[config.mk]
export PLATFORM = asap7
export DESIGN_NAME = game_control
export DESIGN_NICKNAME = d
export VERILOG_FILES = /design/src/rtl/game_control.sv
export SDC_FILE = /design/constraint.sdc
export NUM_CORES = 1
export LEC_CHECK = 0
export ABC_AREA = 1
export BUFFER_PORTS_ARGS = -buffer_cell BUFx4_ASAP7_75t_R
export CORE_MARGIN = 2
export CORE_UTILIZATION = 55
export CORNER = TC
export CTS_BUF_LIST = BUFx2_ASAP7_75t_R
export DETAILED_ROUTE_END_ITERATION = 8
export PLACE_DENSITY_LB_ADDON = 0.25
export REMOVE_ABC_BUFFERS = 1
export SETUP_SLACK_MARGIN = 5.0
export SLEW_MARGIN = 20
export SYNTH_ARGS = -nofsm -noshare
export SYNTH_HDL_FRONTEND = slang
export SYNTH_SLANG_ARGS = --single-unit
export TNS_END_PERCENT = 100
[constraint.sdc]
# times in ps, capacitances in fF
create_clock -name clock -period 1020 [get_ports clock]
set_clock_uncertainty 10 [all_clocks]
set_input_delay 255 -clock clock [delete_from_list [all_inputs] [get_ports clock]]
set_output_delay 255 -clock clock [all_outputs]
set_load 5 [all_outputs]
[src/rtl/game_control.sv]
// Frame sequencer for the game datapath: init, frame pacing, move/collide/act, then three draw passes.
// Optional GAME_CONTROL_PAUSE_EN adds a pause input that holds the FSM in S_IDLE.
module game_control #(
  parameter int          INIT_CYCLES    = 4,
  parameter int          COLLIDE_CYCLES = 2,
  parameter logic [19:0] DRAW_TIMEOUT   = 20'd131072
) (
  input  logic        clock,
  input  logic        reset,
  input  logic        idle_done,
  input  logic        draw_map_done,
  input  logic        draw_link_done,
  input  logic        draw_enemies_done,
`ifdef GAME_CONTROL_PAUSE_EN
  input  logic        pause,
`endif
  output logic        init,
  output logic        idle,
  output logic        gen_move,
  output logic        check_collide,
  output logic        apply_act_link,
  output logic        move_enemies,
  output logic        draw_map,
  output logic        draw_link,
  output logic        draw_enemies,
  output logic [15:0] frame_count,
  output logic        draw_timeout_err
);

  typedef enum logic [3:0] {
    S_INIT          = 4'd0,
    S_IDLE          = 4'd1,
    S_GEN_MOVE      = 4'd2,
    S_CHECK_COLLIDE = 4'd3,
    S_APPLY_LINK    = 4'd4,
    S_MOVE_ENEMIES  = 4'd5,
    S_DRAW_MAP      = 4'd6,
    S_DRAW_LINK     = 4'd7,
    S_DRAW_ENEMIES  = 4'd8
  } state_t;

  state_t      r_state;
  state_t      w_next_state;
  logic [19:0] r_cnt;
  logic [15:0] r_frame_count;
  logic        r_err;
  logic [8:0]  r_strobe;
  logic [8:0]  w_next_strobe;
  logic        w_idle_go;
  logic        w_draw_to;
  logic        w_set_err;
  logic        w_frame_inc;

`ifdef GAME_CONTROL_PAUSE_EN
  assign w_idle_go = idle_done & ~pause;
`else
  assign w_idle_go = idle_done;
`endif

  // One counter serves init, collide and draw states; it restarts on every state change.
  assign w_draw_to = (r_cnt == (DRAW_TIMEOUT - 20'd1));

  always_comb begin
    w_next_state = r_state;
    w_set_err    = 1'b0;
    w_frame_inc  = 1'b0;
    case (r_state)
      S_INIT:          if (r_cnt == 20'(INIT_CYCLES - 1)) w_next_state = S_IDLE;
      S_IDLE:          if (w_idle_go) w_next_state = S_GEN_MOVE;
      S_GEN_MOVE:      w_next_state = S_CHECK_COLLIDE;
      S_CHECK_COLLIDE: if (r_cnt == 20'(COLLIDE_CYCLES - 1)) w_next_state = S_APPLY_LINK;
      S_APPLY_LINK:    w_next_state = S_MOVE_ENEMIES;
      S_MOVE_ENEMIES:  w_next_state = S_DRAW_MAP;
      S_DRAW_MAP: begin
        if (draw_map_done || w_draw_to) begin
          w_next_state = S_DRAW_LINK;
          w_set_err    = ~draw_map_done;
        end
      end
      S_DRAW_LINK: begin
        if (draw_link_done || w_draw_to) begin
          w_next_state = S_DRAW_ENEMIES;
          w_set_err    = ~draw_link_done;
        end
      end
      S_DRAW_ENEMIES: begin
        if (draw_enemies_done || w_draw_to) begin
          w_next_state = S_IDLE;
          w_set_err    = ~draw_enemies_done;
          w_frame_inc  = 1'b1;
        end
      end
      default:         w_next_state = S_INIT;
    endcase
  end

  // Strobes are decoded from the next state so they register in step with r_state.
  always_comb begin
    w_next_strobe = 9'b0;
    case (w_next_state)
      S_INIT:          w_next_strobe[8] = 1'b1;
      S_IDLE:          w_next_strobe[7] = 1'b1;
      S_GEN_MOVE:      w_next_strobe[6] = 1'b1;
      S_CHECK_COLLIDE: w_next_strobe[5] = 1'b1;
      S_APPLY_LINK:    w_next_strobe[4] = 1'b1;
      S_MOVE_ENEMIES:  w_next_strobe[3] = 1'b1;
      S_DRAW_MAP:      w_next_strobe[2] = 1'b1;
      S_DRAW_LINK:     w_next_strobe[1] = 1'b1;
      S_DRAW_ENEMIES:  w_next_strobe[0] = 1'b1;
      default:         w_next_strobe[8] = 1'b1;
    endcase
  end

  always_ff @(posedge clock) begin
    if (!reset) begin
      r_state       <= S_INIT;
      r_cnt         <= 20'd0;
      r_frame_count <= 16'd0;
      r_err         <= 1'b0;
      r_strobe      <= 9'b1_0000_0000;
    end else begin
      r_state  <= w_next_state;
      r_cnt    <= (w_next_state != r_state) ? 20'd0 : r_cnt + 20'd1;
      r_strobe <= w_next_strobe;
      if (w_frame_inc) r_frame_count <= r_frame_count + 16'd1;
      if (w_set_err)   r_err         <= 1'b1;
    end
  end

  assign {init, idle, gen_move, check_collide, apply_act_link,
          move_enemies, draw_map, draw_link, draw_enemies} = r_strobe;
  assign frame_count      = r_frame_count;
  assign draw_timeout_err = r_err;

endmodule

[asap7_excerpts/config.mk]
# From asap7/config.mk (excerpt)
# The design's config.mk overrides what is set with ?=.
export DONT_USE_CELLS          = *x1p*_ASAP7* *xp*_ASAP7*
export DONT_USE_CELLS          += SDF* ICG*
export MIN_ROUTING_LAYER       ?= M2
export MIN_CLK_ROUTING_LAYER   ?= M4
export MAX_ROUTING_LAYER       ?= M7
[asap7_excerpts/tech.lef]
# From asap7/lef/asap7_tech_1x_201209.lef (excerpt)
LAYER M2
  TYPE ROUTING ;
  DIRECTION HORIZONTAL ;
  WIDTH 0.018 ;
  PITCH 0.045 0.036 ;
END M2
LAYER M3
  TYPE ROUTING ;
  DIRECTION VERTICAL ;
  PITCH 0.036 ;
  WIDTH 0.018 ;
END M3
LAYER M4
  TYPE ROUTING ;
  DIRECTION HORIZONTAL ;
  PITCH 0.048 ;
  WIDTH 0.024 ;
END M4
LAYER M5
  TYPE ROUTING ;
  DIRECTION VERTICAL ;
  PITCH 0.048 ;
  WIDTH 0.024 ;
END M5
LAYER M6
  TYPE ROUTING ;
  DIRECTION HORIZONTAL ;
  PITCH 0.064 ;
  WIDTH 0.032 ;
END M6
LAYER M7
  TYPE ROUTING ;
  DIRECTION VERTICAL ;
  PITCH 0.064 ;
  WIDTH 0.032 ;
  TYPE ROUTING ;
  DIRECTION VERTICAL ;
END M7
# From asap7/lef/asap7sc7p5t_28_R_1x_220121a.lef (excerpt)
SITE asap7sc7p5t
  CLASS CORE ;
  SIZE 0.054 BY 0.270 ;
END asap7sc7p5t
[asap7_excerpts/setRC.tcl]
# From asap7/setRC.tcl (excerpt)
# Resistance in kohm and capacitance in fF, per um of wire. Final timing uses extracted values instead.
set_layer_rc -layer M2 -resistance 4.62311E-02 -capacitance 1.84542E-01
set_layer_rc -layer M3 -resistance 3.63251E-02 -capacitance 1.53955E-01
set_layer_rc -layer M4 -resistance 2.03083E-02 -capacitance 1.89434E-01
set_layer_rc -layer M5 -resistance 1.93005E-02 -capacitance 1.71593E-01
set_layer_rc -layer M6 -resistance 1.18619E-02 -capacitance 1.76146E-01
set_layer_rc -layer M7 -resistance 1.25311E-02 -capacitance 1.47030E-01
set_wire_rc -signal -resistance 3.23151E-02 -capacitance 1.73323E-01
set_wire_rc -clock -resistance 5.13971E-02 -capacitance 1.44549E-01
[asap7_excerpts/cells.lib]
/* Parts of the Liberty data used for synthesis and timing (excerpt, values as in the source). It
   holds, for a selection of cell families, the type with the most total area after synthesis (run
   1). It also covers part of the worst setup path after layout (run 1). Delay tables are given for
   some arcs of that path, cut to the rows and columns near its slews and loads. Where several
   tables fit an arc's edges, the slowest sets its delay; tables that set no delay on this path are
   left out. The other tables are samples, cut to their first index points. Units and nominal
   conditions, the same in each file, are given once. Other cells, attributes and tables are
   omitted. */
/* asap7/lib/NLDM/asap7sc7p5t_AO_RVT_TT_nldm_211120.lib.gz */
library (asap7sc7p5t_AO_RVT_TT_nldm_211120) {
  delay_model : table_lookup;
  capacitive_load_unit (1,ff);
  leakage_power_unit : "1pW";
  time_unit : "1ps";
  voltage_unit : "1V";
  nom_temperature : 25;
  nom_voltage : 0.7;
  operating_conditions (PVT_0P7V_25C) {
    process : 1;
    temperature : 25;
    voltage : 0.7;
  }
  lu_table_template (delay_template_7x7_x1) {
    variable_1 : input_net_transition;
    variable_2 : total_output_net_capacitance;
  }
  cell (AOI21x1_ASAP7_75t_R) {
    area : 0.11664;
    pin (Y) {
      direction : output;
      function : "(!A1 * !B) + (!A2 * !B)";
      timing () {
        related_pin : "B";
        timing_sense : negative_unate;
        timing_type : combinational;
        when : "(A1 * !A2)";
        cell_rise (delay_template_7x7_x1) {
          index_1 ("40, 80, 160");
          index_2 ("1.44, 2.88");
          values ( \
            "23.2923, 30.0869", \
            "30.3837, 39.5375", \
            "39.7459, 52.1511" \
          );
        }
      }
    }
    pin (A1) {
      direction : input;
      capacitance : 1.11252;
    }
    pin (A2) {
      direction : input;
      capacitance : 0.963289;
    }
    pin (B) {
      direction : input;
      capacitance : 1.13437;
    }
  }
}
/* asap7/lib/NLDM/asap7sc7p5t_INVBUF_RVT_TT_nldm_220122.lib.gz */
library (asap7sc7p5t_INVBUF_RVT_TT_nldm_211120) {
  lu_table_template (delay_template_7x7_x1) {
    variable_1 : input_net_transition;
    variable_2 : total_output_net_capacitance;
  }
  cell (BUFx4_ASAP7_75t_R) {
    area : 0.10206;
    pin (Y) {
      direction : output;
      function : "A";
      timing () {
        related_pin : "A";
        timing_sense : positive_unate;
        timing_type : combinational;
        cell_fall (delay_template_7x7_x1) {
          index_1 ("5, 10");
          index_2 ("2.88, 5.76");
          values ( \
            "26.2343, 29.8807", \
            "27.8941, 31.5193" \
          );
        }
      }
    }
    pin (A) {
      direction : input;
      capacitance : 0.538751;
    }
  }
  cell (INVx1_ASAP7_75t_R) {
    area : 0.04374;
    leakage_power () {
      value : 51.1588;
    }
    pin (Y) {
      direction : output;
      function : "!A";
      timing () {
        related_pin : "A";
        timing_sense : negative_unate;
        timing_type : combinational;
        cell_rise (delay_template_7x7_x1) {
          index_1 ("5, 10, 20");
          index_2 ("2.88, 5.76");
          values ( \
            "15.5755, 26.9756", \
            "17.3129, 28.738", \
            "21.1646, 32.4575" \
          );
        }
      }
    }
    pin (A) {
      direction : input;
      capacitance : 0.619928;
    }
  }
}
/* asap7/lib/NLDM/asap7sc7p5t_SEQ_RVT_TT_nldm_220123.lib */
library (asap7sc7p5t_SEQ_RVT_TT_nldm_220123) {
  power_lut_template (passive_power_template_7x1) {
    variable_1 : input_transition_time;
  }
  cell (DFFHQNx1_ASAP7_75t_R) {
    area : 0.2916;
    leakage_power () {
      value : 229.737;
    }
    pin (QN) {
      direction : output;
      function : "IQN";
    }
    pin (CLK) {
      direction : input;
      capacitance : 0.474736;
      internal_power () {
        when : "(!D * !QN)";
        fall_power (passive_power_template_7x1) {
          index_1 ("5, 10");
          values ( \
            "0.573837, 0.570405" \
          );
        }
      }
    }
    pin (D) {
      direction : input;
      capacitance : 0.558822;
    }
    ff (IQN,IQNN) {
      clocked_on : "CLK";
      next_state : "!D";
    }
  }
}
/* asap7/lib/NLDM/asap7sc7p5t_SIMPLE_RVT_TT_nldm_211120.lib.gz */
library (asap7sc7p5t_SIMPLE_RVT_TT_nldm_211120) {
  lu_table_template (delay_template_7x7_x1) {
    variable_1 : input_net_transition;
    variable_2 : total_output_net_capacitance;
  }
  power_lut_template (power_template_7x7_x1) {
    variable_1 : input_transition_time;
    variable_2 : total_output_net_capacitance;
  }
  cell (NAND2x1_ASAP7_75t_R) {
    area : 0.08748;
    leakage_power () {
      value : 91.2355;
    }
    pin (Y) {
      direction : output;
      function : "(!A) + (!B)";
      internal_power () {
        related_pin : "B";
        rise_power (power_template_7x7_x1) {
          index_1 ("5, 10, 20");
          index_2 ("0.72, 1.44");
          values ( \
            "0.193895, 0.201608", \
            "0.186267, 0.19231", \
            "0.178721, 0.183319" \
          );
        }
      }
    }
    pin (A) {
      direction : input;
      capacitance : 0.990183;
    }
    pin (B) {
      direction : input;
      capacitance : 0.990331;
    }
  }
  cell (NOR2x1_ASAP7_75t_R) {
    area : 0.08748;
    leakage_power () {
      value : 82.0628;
    }
    pin (Y) {
      direction : output;
      function : "(!A * !B)";
    }
    pin (A) {
      direction : input;
      capacitance : 1.00136;
    }
    pin (B) {
      direction : input;
      capacitance : 1.01718;
    }
  }
  cell (NOR2x2_ASAP7_75t_R) {
    area : 0.1458;
    pin (Y) {
      direction : output;
      function : "(!A * !B)";
      timing () {
        related_pin : "B";
        timing_sense : negative_unate;
        timing_type : combinational;
        cell_fall (delay_template_7x7_x1) {
          index_1 ("40, 80, 160");
          index_2 ("1.44, 2.88");
          values ( \
            "15.4181, 19.7415", \
            "20.3562, 26.1443", \
            "27.1927, 35.0518" \
          );
        }
      }
    }
    pin (A) {
      direction : input;
      capacitance : 1.93079;
    }
    pin (B) {
      direction : input;
      capacitance : 2.05083;
    }
  }
}
# After elaboration in Yosys (flattened, before gate mapping)
# Cells that the tools add are included.
# word_totals
ff_bits,50
in_bits,6
wordCells,59
# classes
n_eq_ne,20
bitwise,4
reduce_logical,6
mux,22
addsub,2
# op_table
operator,count
$pmux W4 S9,1
$eq A4 B3 Y1 const B,8
$mux W4,6
$add A20 B1 Y20 const B,1
$eq A20 B1 Y1 const B,1
$eq A20 B17 Y1 const B,1
$eq A20 B2 Y1 const B,1
$add A16 B1 Y16 const B,1
$eq A4 B2 Y1 const B,4
$mux W1,14
$eq A4 B1 Y1 const B,2
$eq A4 B4 Y1 const B,2
$reduce_or A8 Y1,1
$logic_not A4 Y1,1
$ne A4 B4 Y1,1
$not A1 Y1,4
$logic_or A1 B1 Y1,3
$pmux W1 S3,1
$reduce_or A2 Y1,1

# Logic depth before layout (Yosys ltp)
# Gate-level depths: netlist (run 1).
# depth
depth_word,7
ltp_mapped,13

# Worst setup path after synthesis (run 1)
# Ideal clock, no wire load.
# synth_timing
path_kind,input port to flip-flop
start,input draw_enemies_done
end,register r_cnt[0]
arrival_ps,416.8
stages,8
setup_slack_ps,573.1
setup_time_ps,20.1
cell_sequence,INVx1 OAI21x1 NAND2x2 NAND2x2 NOR3x1 OAI21x1 BUFx12f NOR2x2
# synth_between
elab_chain_cells,5
# synth_lines
item,line,rtl
"start, declared",13,"input logic draw_enemies_done,"
$logic_or A1 B1 Y1,87,if (draw_enemies_done || w_draw_to) begin
$mux W4,87,
$pmux W4 S9,67,case (r_state)
$ne A4 B4 Y1,123,r_cnt <= (w_next_state != r_state) ? 20'd0 : r_cnt + 20'd1;
$reduce_or A2 Y1 (no source line),n/a,
"end signal, assigned",123,
"end, declared",44,logic [19:0] r_cnt;
# Every way passes these cells.
# A chain may end at the register's enable or synchronous reset.

# Worst setup path in the final report (run 1)
# Same ends and word-level chain as after synthesis.

# The excerpt's cells in the synthesized netlist (run 1)
# synth_cell_usage
lib_cell,count,area_um2
DFFHQNx1,49,14.288
NAND2x1,51,4.461
NOR2x1,45,3.937
NOR2x2,25,3.645
INVx1,51,2.231
AOI21x1,13,1.516
other types (21),120,13.851
all cells,354,43.930

# Slew, load and delay along the final worst setup path (run 1)
# Loads are pin plus wire capacitance. Wire resistance can move a delay away from a plain table lookup.
# layout_path_start
path_kind,input port to flip-flop
port_arrival_ps,255.0
# layout_arcs
lib_cell,arc,edge_in_out,input_wire_delay_ps,input_transition_ps,fanout,load_cap_fF,cell_delay_ps,out_arrival_ps
BUFx4,A to Y,fall to fall,0.1,0.2,1,0.64,21.8,276.9
INVx1,A to Y,fall to rise,0.0,9.5,3,3.18,18.2,295.1
AOI21x1,A1 to Y,rise to fall,0.2,31.4,12,11.79,47.6,342.9
AOI21x1,B to Y,fall to rise,1.1,83.0,2,2.36,36.6,380.6
AOI21x1,A1 to Y,rise to fall,0.3,43.7,1,1.27,19.0,399.9
OAI21x1,A1 to Y,fall to rise,0.1,23.0,1,0.65,15.3,415.3
BUFx3,A to Y,rise to rise,0.0,16.8,20,44.24,70.1,485.5
NOR2x2,B to Y,rise to fall,12.7,151.2,1,0.85,23.3,521.5
# layout_path_end
arrival_ps,521.6
required_ps,1063.3
setup_slack_ps,541.7

==> flow_summary.ini, run 1 <==
[outcome]
status = complete, no violations

[timing]
finalSetupViolations = 0
period_needed_ps = 478
tightestPinTransition_ps = 151
maxSlewHeadroom_pct = 52.8
fmax_mhz = 2090
fin_setup_tns_ps = 0
drv_slew = 0
finalHoldViolations = 0
rsz0062_at_grt = no
finalCritPeriodShare_pct = 46.9

[power]
comb_power_share_pct = 26.7
leakagePower_nw = 46.4
seqPwrFrac_pct = 53.0
clkPwrFrac_pct = 20.3
power_switching_uw = 43.4
power_density_nw_per_um2 = 2500
peakVddDrop_mv = 0.867
p_int_uw = 77.7
finalPower_uw = 121
p_sw_share_pct = 35.9

[detailed_routing]
drt-m2-wl_um = 272
drc = 0
antenna_left = 0
vias = 2612
via_per_inst = 5.82
wl_m4_um = 50
highest_layer = M5
dr.pass1.iters = 4
avgRoutedWirePerCell_um = 1.44
drt-total-wl_um = 646
detailroute.wirelength.m3_um = 313
drt_iter0_drc = 48

[synth]
ys_seq_area_share_pct = 32.5
netlist_area_um2 = 43.9
synthTopCellsByCount = 51 x INVx1, 51 x NAND2x1, 49 x DFFHQNx1, 45 x NOR2x1, 25 x NOR2x2
yosysWarnings = 1
ys_async_sr_fraction_pct = 0
syn_avg_cell_area_um2 = 0.124
yosysTopAreaCell = DFFHQNx1
synthTopCellsByArea = DFFHQNx1 33%, NAND2x1 10%, NOR2x1 9.0%
netlist.area_leader.share_pct = 32.5
yosysUniqueCellTypes = 27
ys.flop_type = DFFHQNx1
netlist_instances = 354
synth-seq-cells = 49

[clock_tree]
clk_latency_ps = 58
postCtsSetupBuffers = 0
path_clk_slew_ps = 43
numCtsBuffers = 5
cts_resized = 0
cts_tree = done
postCtsHoldBufs = 0
cts_root_buffer = BUFx2
ctsLongestPathBuffers = 2
cts.sink_count = 49
htreeDepth = 2

[floorplan]
fp.dieW_um = 12.9
start_util_pct = 57.4
coreArea_um2 = 76.5
die_h_um = 12.9
std_cell_rows = 32
pin_count = 32
dieArea_um2 = 167

[setup_path]
critPathRequiredTime_ps = 1063
arrival_ps = 522
slowest_delay_ps = 70
end_kind = flip-flop
critPathTopFamily = compound AO/OA/AOI/OAI gates
crit_chain = BUFx4 -> INVx1 -> AOI21x1 -> AOI21x1 -> AOI21x1 -> OAI21x1 -> BUFx3 -> NOR2x2
critPathKind = primary input to flip-flop
critPathSlowestCell = BUFx3
critPathLaunchType = primary input
critPathBufInv = 3
path_max_fanout = 20
path_common_cell = AOI21x1

[placed_design]
numPortBuffers = 31
place.gp.congestion = 0.570
hpwl_um = 526

[hold_path]
hold_path.class = flip-flop to flip-flop

[finish]
syn_to_final_growth_pct = 10.2
layout.nets = 390
diodes = 0
drive_gt1_share_pct = 30.1

[global_routing]
grt_overflow = 0
grt_start_max_net_pins = 21
grt_pass1_wl_mm = 1.08
grt_pass1_vias = 2439
grtUsageTotal_pct = 4.87

[run]
drv_cap = 0
-- final cells by class --
cell class | instances | area [um2]
multi-input cells | 244 | 26.2
flip-flops and latches | 49 | 14.3
fillers | 413 | 28.1
clock buffers | 5 | 0.365
repair buffers | 32 | 3.25
clock inverters | 3 | 0.204
inverters | 52 | 2.29
well taps | 64 | 1.87
-- power groups by stage --
stage          combinational (mW)  clock, mW  sequential, mW
2_1_floorplan              0.0280          0          0.0667
3_3_place_gp               0.0324          0          0.0669
3_5_place_dp               0.0326          0          0.0669
4_1_cts                    0.0328     0.0251          0.0642
5_1_grt                    0.0341     0.0265          0.0645
6_report                   0.0324     0.0246          0.0642
-- flip-flops by register name, summed over array words and instances, names as in the netlist --
register          count
r_cnt                20
frame_count          16
r_strobe              8
r_state               4
draw_timeout_err      1
-- through the flow --
| step | setup WS (ps) | instances | instance area, um2 | hold slack, ps | util (%) |
|---|---|---|---|---|---|
| 6_report | 542 | 449 | 48.4 | 49.9 | 63.3 |
| 5_1_grt | 534 | 449 | 48.4 | 52.4 | 63.3 |
| 4_1_cts | 544 | 449 | 48.4 | 50.1 | 63.3 |
| 3_5_place_dp | 480 | 441 | 47.9 | 51.4 | 62.5 |
| 3_3_place_gp | 487 | 441 | 47.9 | 49.4 | 62.5 |
| 2_1_floorplan | 439 | 345 | 42.7 | 47.5 | - |
-- layer usage --
metal	global-route usage, %	vias up
M3	9.68	82
M5	1.00	0
M4	1.93	24
M1	-	1149
M7	0	-
M2	11.0	1357
M6	0	0
-- worst register-to-register path: stages, from the launching register on --
cell and delay [ps]:
DFFHQNx1 80, NOR2x2 27, NAND2x2 27, NOR2x2 28, NAND3x1 33, AOI21x1 49
AOI21x1 38, AOI21x1 19, OAI21x1 15, BUFx3 70, NOR2x2 36
-- cells in the final DEF (no fill, tap or decap) --
cell type  synthesis  final
AND2x2            17     17
AND3x1            15     15
AND4x1             3      3
AO21x1            11     11
AOI211x1           1      1
AOI21x1           13     13
BUFx2              4      5
BUFx3              1      1
BUFx4              0     31
DFFHQNx1          49     49
INVx1             51     51
INVx2              1      3
INVx4              0      1
NAND2x1           51     51
NAND2x2            5      5
NAND3x1            6      6
NOR2x1            45     45
NOR2x2            25     25
NOR3x1             5      5
OA21x2            10     10
OAI21x1           10     10
OAI22x1            2      2
OR2x2              1      1
OR2x4              1      1
OR3x1              7      7
XNOR2x2           10     10
XOR2x2             6      6
-- kinds of logic (layout without fill, tap and decap cells) --
family,after synthesis,after routing,synth area share [%]
buffers and inverters,61,92,7.93
AOI/OAI and AO/OA,47,47,11.7
DFF,49,49,32.5
and+or+nand+nor,181,181,42.0
xor gates and xnor gates,16,16,5.84
-- worst paths after layout --
kind,start,to,cells after the start,slack (ps)
setup / recovery,draw_enemies_done,r_cnt[0],8,542
hold / removal,frame_count[7],frame_count[7],1,50
setup reg to reg,r_cnt[1],r_cnt[7],10,587
hold reg to reg,frame_count[7],frame_count[7],1,50
(Power assumes the default switching activity.)
==> run 2: changes to the inputs <==
==> constraint.sdc (replaced) <==
# times in ps, capacitances in fF
create_clock -name clock -period 460 [get_ports clock]
set_clock_uncertainty 10 [all_clocks]
set_input_delay 115 -clock clock [delete_from_list [all_inputs] [get_ports clock]]
set_output_delay 115 -clock clock [all_outputs]
set_load 5 [all_outputs]
==> flow_summary.ini, run 2 (synthesis gave the netlist of run 1 again) <==
[hold_path]
hold_start = frame_count[10]
hold_path.class = flip-flop to flip-flop

[finish]
layout.nets = 391
fillers = 432
final_cell_count_no_fill = 450
syn_to_final_growth_pct = 10.6
largest_reg_flops = 20
layout_common_cells = 51 x INVx1, 51 x NAND2x1, 49 x DFFHQNx1
largest-register = r_cnt
diodes = 0
drive_gt1_share_pct = 30.3

[clock_tree]
postCtsSetupBuffers = 0
clk_latency_ps = 58
htreeDepth = 2
postCtsHoldBufs = 0
cts_tree = done
ctsLongestPathBuffers = 2
cts_root_buffer = BUFx2
path_clk_slew_ps = 46
numCtsBuffers = 5
cts_resized = 0
cts.sink_count = 49

[timing]
finalSetupViolations = 0
hold_ws_ps = 48.0
tightestPinTransition_ps = 79.5
fmax_mhz = 2610
rsz0062_at_grt = no
drv_slew = 0
maxSlewHeadroom_pct = 75.2
finalHoldViolations = 0
finalCritPeriodShare_pct = 83.4
period_needed_ps = 384

[placed_design]
place_inst = 442
hpwl_um = 544
place.gp.congestion = 0.564
numPortBuffers = 31

[detailed_routing]
vias = 2674
via_per_inst = 5.94
drt-total-wl_um = 663
avgRoutedWirePerCell_um = 1.47
dr.pass1.iters = 3
antenna_left = 0
drc = 0
drt_iter0_drc = 88

[global_routing]
grt_pass1_vias = 2474
grt_pass1_wl_mm = 1.11
grt_overflow = 0
grtUsageTotal_pct = 4.97
grt_start_max_net_pins = 21

[power]
leakagePower_nw = 46.7
seqPwrFrac_pct = 52.4
power_switching_uw = 98.0
peakVddDrop_mv = 2.38
p_sw_share_pct = 36.1
power_density_nw_per_um2 = 5590
comb_power_share_pct = 26.9
clkPwrFrac_pct = 20.7
p_int_uw = 173

[setup_path]
critPathKind = flip-flop to flip-flop
critPathSlowestCell = DFFHQNx1
path_common_cell = NAND2x2
startpoint = r_cnt[1]
slowest_delay_ps = 80
regToRegStartpoint = r_cnt[1]
arrival_ps = 417
critPathRequiredTime_ps = 493
critPathTopFamily = simple AND/OR/NAND/NOR gates
path_max_fanout = 20
critPathBufInv = 1
end_kind = flip-flop
crit_chain = NOR2x2 -> NAND2x2 -> NOR2x2 -> NAND2x2 -> OAI21x1 -> NAND2x2 -> NAND2x2 -> NOR3x1 -> OAI21x1 -> BUFx6f -> NOR2x2
critPathLaunchType = flip-flop

[run]
drv_cap = 0

[outcome]
status = complete, no violations

[floorplan]
start_util_pct = 57.4
pin_count = 32
dieArea_um2 = 167
fp.dieW_um = 12.9
die_h_um = 12.9
coreArea_um2 = 76.5
std_cell_rows = 32
-- run 2: cell types whose count changed in the layout (fill, tap and decap cells not counted), sizes merged --
cell and change:
BUF +1
-- run 2: routing by layer --
| layer | share of wire (%) | up-vias | GRT usage, % | routed length (um) |
|---|---|---|---|---|
| M5 | 1.2 | 0 | 0.853 | 8 |
| M3 | 51 | 80 | 10.4 | 337 |
| M1 | - | 1151 | - | - |
| M2 | 41 | 1420 | 11.0 | 274 |
| M4 | 6.5 | 23 | 1.71 | 43 |
| M7 | 0 | - | 0 | 0 |
| M6 | 0 | 0 | 0 | 0 |
-- run 2: layout make-up --
cell class                      instances  area, um2  area share [%]
Timing Repair Buffer                   33       3.40            6.99
Clock inverter                          3      0.219           0.450
Multi-Input combinational cell        244       26.2            53.8
Sequential cell                        49       14.3            29.4
Tap cell                               64       1.87            3.84
Inverter                               52       2.29            4.71
Clock buffer                            5      0.365           0.750
-- run 2: path summary, 6_finish.rpt --
check,cells after the start,slack [ps],end
max,11,76,r_cnt[14]
min,1,48,frame_count[10]
max reg2reg,11,76,r_cnt[14]
min reg2reg,1,48,frame_count[10]
-- run 2: stage by stage --
stage / area [um2] / setup slack, ps / setup TNS (ps) / total power, mW / utilization, %
after global routing: 48.6 / 57.7 / 0 / 0.280 / 63.5
after detailed placement: 48.0 / 82.8 / 0 / 0.222 / 62.7
after CTS: 48.6 / 77.9 / 0 / 0.273 / 63.5
after global placement: 48.0 / 92.7 / 0 / 0.221 / 62.7
final: 48.6 / 76.4 / 0 / 0.271 / 63.5
after floorplan: 42.7 / -22.1 / -443 / 0.210 / -
-- run 2: power groups by stage --
stage	Sequential [mW]	Combinational, mW	Clock (mW)
3_3_place_gp	0.148	0.0729	0
2_1_floorplan	0.148	0.0620	0
3_5_place_dp	0.148	0.0735	0
5_1_grt	0.143	0.0767	0.0605
6_report	0.142	0.0731	0.0560
4_1_cts	0.142	0.0738	0.0573
==> run 3: changes to the inputs <==
--- a/config.mk
+++ b/config.mk
@@ -5,10 +5,10 @@
 export SDC_FILE = /design/constraint.sdc
 export NUM_CORES = 1
 export LEC_CHECK = 0
-export ABC_AREA = 1
+export ABC_AREA = 0
 export BUFFER_PORTS_ARGS = -buffer_cell BUFx4_ASAP7_75t_R
 export CORE_MARGIN = 2
-export CORE_UTILIZATION = 55
+export CORE_UTILIZATION = 54
 export CORNER = TC
 export CTS_BUF_LIST = BUFx2_ASAP7_75t_R
 export DETAILED_ROUTE_END_ITERATION = 8
==> constraint.sdc (replaced) <==
# times in ps, capacitances in fF
create_clock -name clock -period 350 [get_ports clock]
set_clock_uncertainty 10 [all_clocks]
set_input_delay 87.5 -clock clock [delete_from_list [all_inputs] [get_ports clock]]
set_output_delay 87.5 -clock clock [all_outputs]
set_load 5 [all_outputs]
==> flow_summary.ini, run 3 <==
[placed_design]
numPortBuffers = 31
place_ws_ps = -57.3
hpwl_um = 489
place.gp.congestion = 0.565
place_inst = 385
placedInstanceArea_um2 = 42.7

[timing]
maxSlewHeadroom_pct = 70.1
fmax_mhz = 2540
finalHoldViolations = 0
finalCritPeriodShare_pct = 113
drv_slew = 0
period_needed_ps = 394
finalSetupViolations = 39
tightestPinTransition_ps = 95.8
rsz0062_at_grt = yes
setup_ws_ps = -44.2

[global_routing]
grt_pass1_wl_mm = 1.19
grt_start_max_net_pins = 46
grtUsageTotal_pct = 6.06
grt_overflow = 0
grt_pass1_vias = 2531

[synth]
synthTopCellsByArea = DFFHQNx1 41%, AND3x1 6.8%, AND5x1 5.7%
yosysUniqueCellTypes = 28
ys.flop_type = DFFHQNx1
netlist_instances = 267
netlist.area_leader.share_pct = 40.8
yosysTopAreaCell = DFFHQNx1
netlist_area_um2 = 35.0
syn_avg_cell_area_um2 = 0.131
ys_seq_area_share_pct = 40.8
ys_async_sr_fraction_pct = 0
synthTopCellsByCount = 49 x DFFHQNx1, 37 x INVx1, 27 x AND3x1, 17 x AND5x1, 15 x OR3x1
synth_most_common_cell = DFFHQNx1
yosysWarnings = 1
synth-seq-cells = 49

[setup_path]
critPathSlowestCell = DFFHQNx1
critPathLaunchType = flip-flop
path_max_fanout = 5
critPathKind = flip-flop to flip-flop
slowest_delay_ps = 69
arrival_ps = 433
crit_chain = OR4x1 -> OR4x1 -> OA21x2 -> OR5x1 -> BUFx3 -> OR4x1 -> NAND2x1 -> OA211x2
critPathTopFamily = simple AND/OR/NAND/NOR gates
critPathRequiredTime_ps = 389
rrSetupSlack_ps = -44
path_common_cell = OR4x1
end_kind = flip-flop
critPathBufInv = 1

[outcome]
status = complete, but fails checks
violations = setup timing

[floorplan]
coreArea_um2 = 62.6
start_util_pct = 55.9
die_h_um = 12.0
fp.dieW_um = 12.0
dieArea_um2 = 145
pin_count = 32
std_cell_rows = 29

[finish]
largest_reg_flops = 20
diodes = 0
multi_input_area_um2 = 19.1
layout.nets = 365
fin_area_um2 = 46.8
syn_to_final_growth_pct = 33.6
largest-register = r_cnt
final_cell_count_no_fill = 418
regArea_um2 = 14.3
drive_gt1_share_pct = 44.2
final_common_cell = BUFx3
fillers = 327
layout_common_cells = 54 x BUFx3, 49 x DFFHQNx1, 36 x INVx1

[detailed_routing]
via_per_inst = 6.65
drt-m2-wl_um = 298
wl_m4_um = 69
antenna_left = 0
detailroute.wirelength.m3_um = 371
dr.pass1.iters = 4
vias = 2780
drt-total-wl_um = 750
drt_iter0_drc = 77
avgRoutedWirePerCell_um = 1.79
drc = 0

[power]
peakVddDrop_mv = 2.22
seqPwrFrac_pct = 49.0
p_int_uw = 253
power_density_nw_per_um2 = 7890
leakagePower_nw = 54.9
comb_power_share_pct = 31.0
p_sw_share_pct = 31.5
power_switching_uw = 116
clkPwrFrac_pct = 20.0

[clock_tree]
htreeDepth = 2
path_clk_slew_ps = 50
clk_latency_ps = 60
cts.sink_count = 49
numCtsBuffers = 5
cts_tree = done
ctsLongestPathBuffers = 2
cts_root_buffer = BUFx2

[hold_path]
hold_path.class = flip-flop to flip-flop

[run]
drv_cap = 0
-- run 3: path summary, 6_finish.rpt --
check,from,to,depth (start not counted)
max,r_cnt[12],frame_count[12],8
min,frame_count[13],frame_count[13],2
max reg2reg,r_cnt[12],frame_count[12],8
min reg2reg,frame_count[13],frame_count[13],2
-- run 3: tightest hold or removal path, delay by kind of cell (launching register included) --
family / cells / cell delay, ps
simple gates: 1 / 17
flops: 1 / 65
compound gates: 1 / 10
-- run 3: logic make-up after synthesis --
| family | Yosys count | share of synthesized area [%] |
|---|---|---|
| simple gates | 117 | 32.6 |
| buf+inv | 53 | 8.13 |
| flops | 49 | 40.8 |
| compound gates | 28 | 9.21 |
| xor+xnor | 20 | 9.25 |
-- run 3: power groups by stage --
stage | combinational [mW] | clock [mW] | sequential, mW
final | 0.114 | 0.0739 | 0.181
after global routing | 0.118 | 0.0785 | 0.181
after CTS | 0.111 | 0.0730 | 0.181
after detailed placement | 0.0831 | 0 | 0.189
after global placement | 0.0827 | 0 | 0.188
after floorplan | 0.0506 | 0 | 0.194
-- run 3: routing by layer --
metal	part of all wire (%)	track usage (%)	up-vias
M7	0	0	-
M6	0	0	0
M1	-	-	1121
M4	9.2	1.83	23
M5	1.5	1.22	0
M3	49	12.3	140
M2	40	13.8	1496
-- run 3: repair_timing --
item | 4_1_cts | 5_1_grt
setup endpoints to repair | 37 | 40
pin swaps | 24 | 21
hold buffers | 0 | 0
setup buffers | 10 | 10
resized for setup | 12 | 9
gates cloned | 6 | 0
-- run 3: per-stage QoR --
| step | setup TNS (ps) | hold slack [ps] | power [mW] | util, % |
|---|---|---|---|---|
| floorplan | -3131 | 57.2 | 0.244 | - |
| global placement | -1289 | 59.6 | 0.271 | 68.2 |
| detailed placement | -1453 | 60.7 | 0.272 | 68.2 |
| CTS | -814 | 58.6 | 0.365 | 72.7 |
| global route | -1315 | 60.1 | 0.378 | 74.7 |
| finish | -1067 | 58.4 | 0.369 | 74.7 |
-- run 3: layout make-up --
class	instances	share of cell area (%)
clock buffer	5	0.780
clock inverter	3	0.468
inverter	37	3.49
multi-input combinational	169	40.8
sequential	49	30.6
tap	58	3.62
timing repair buffer	97	20.3
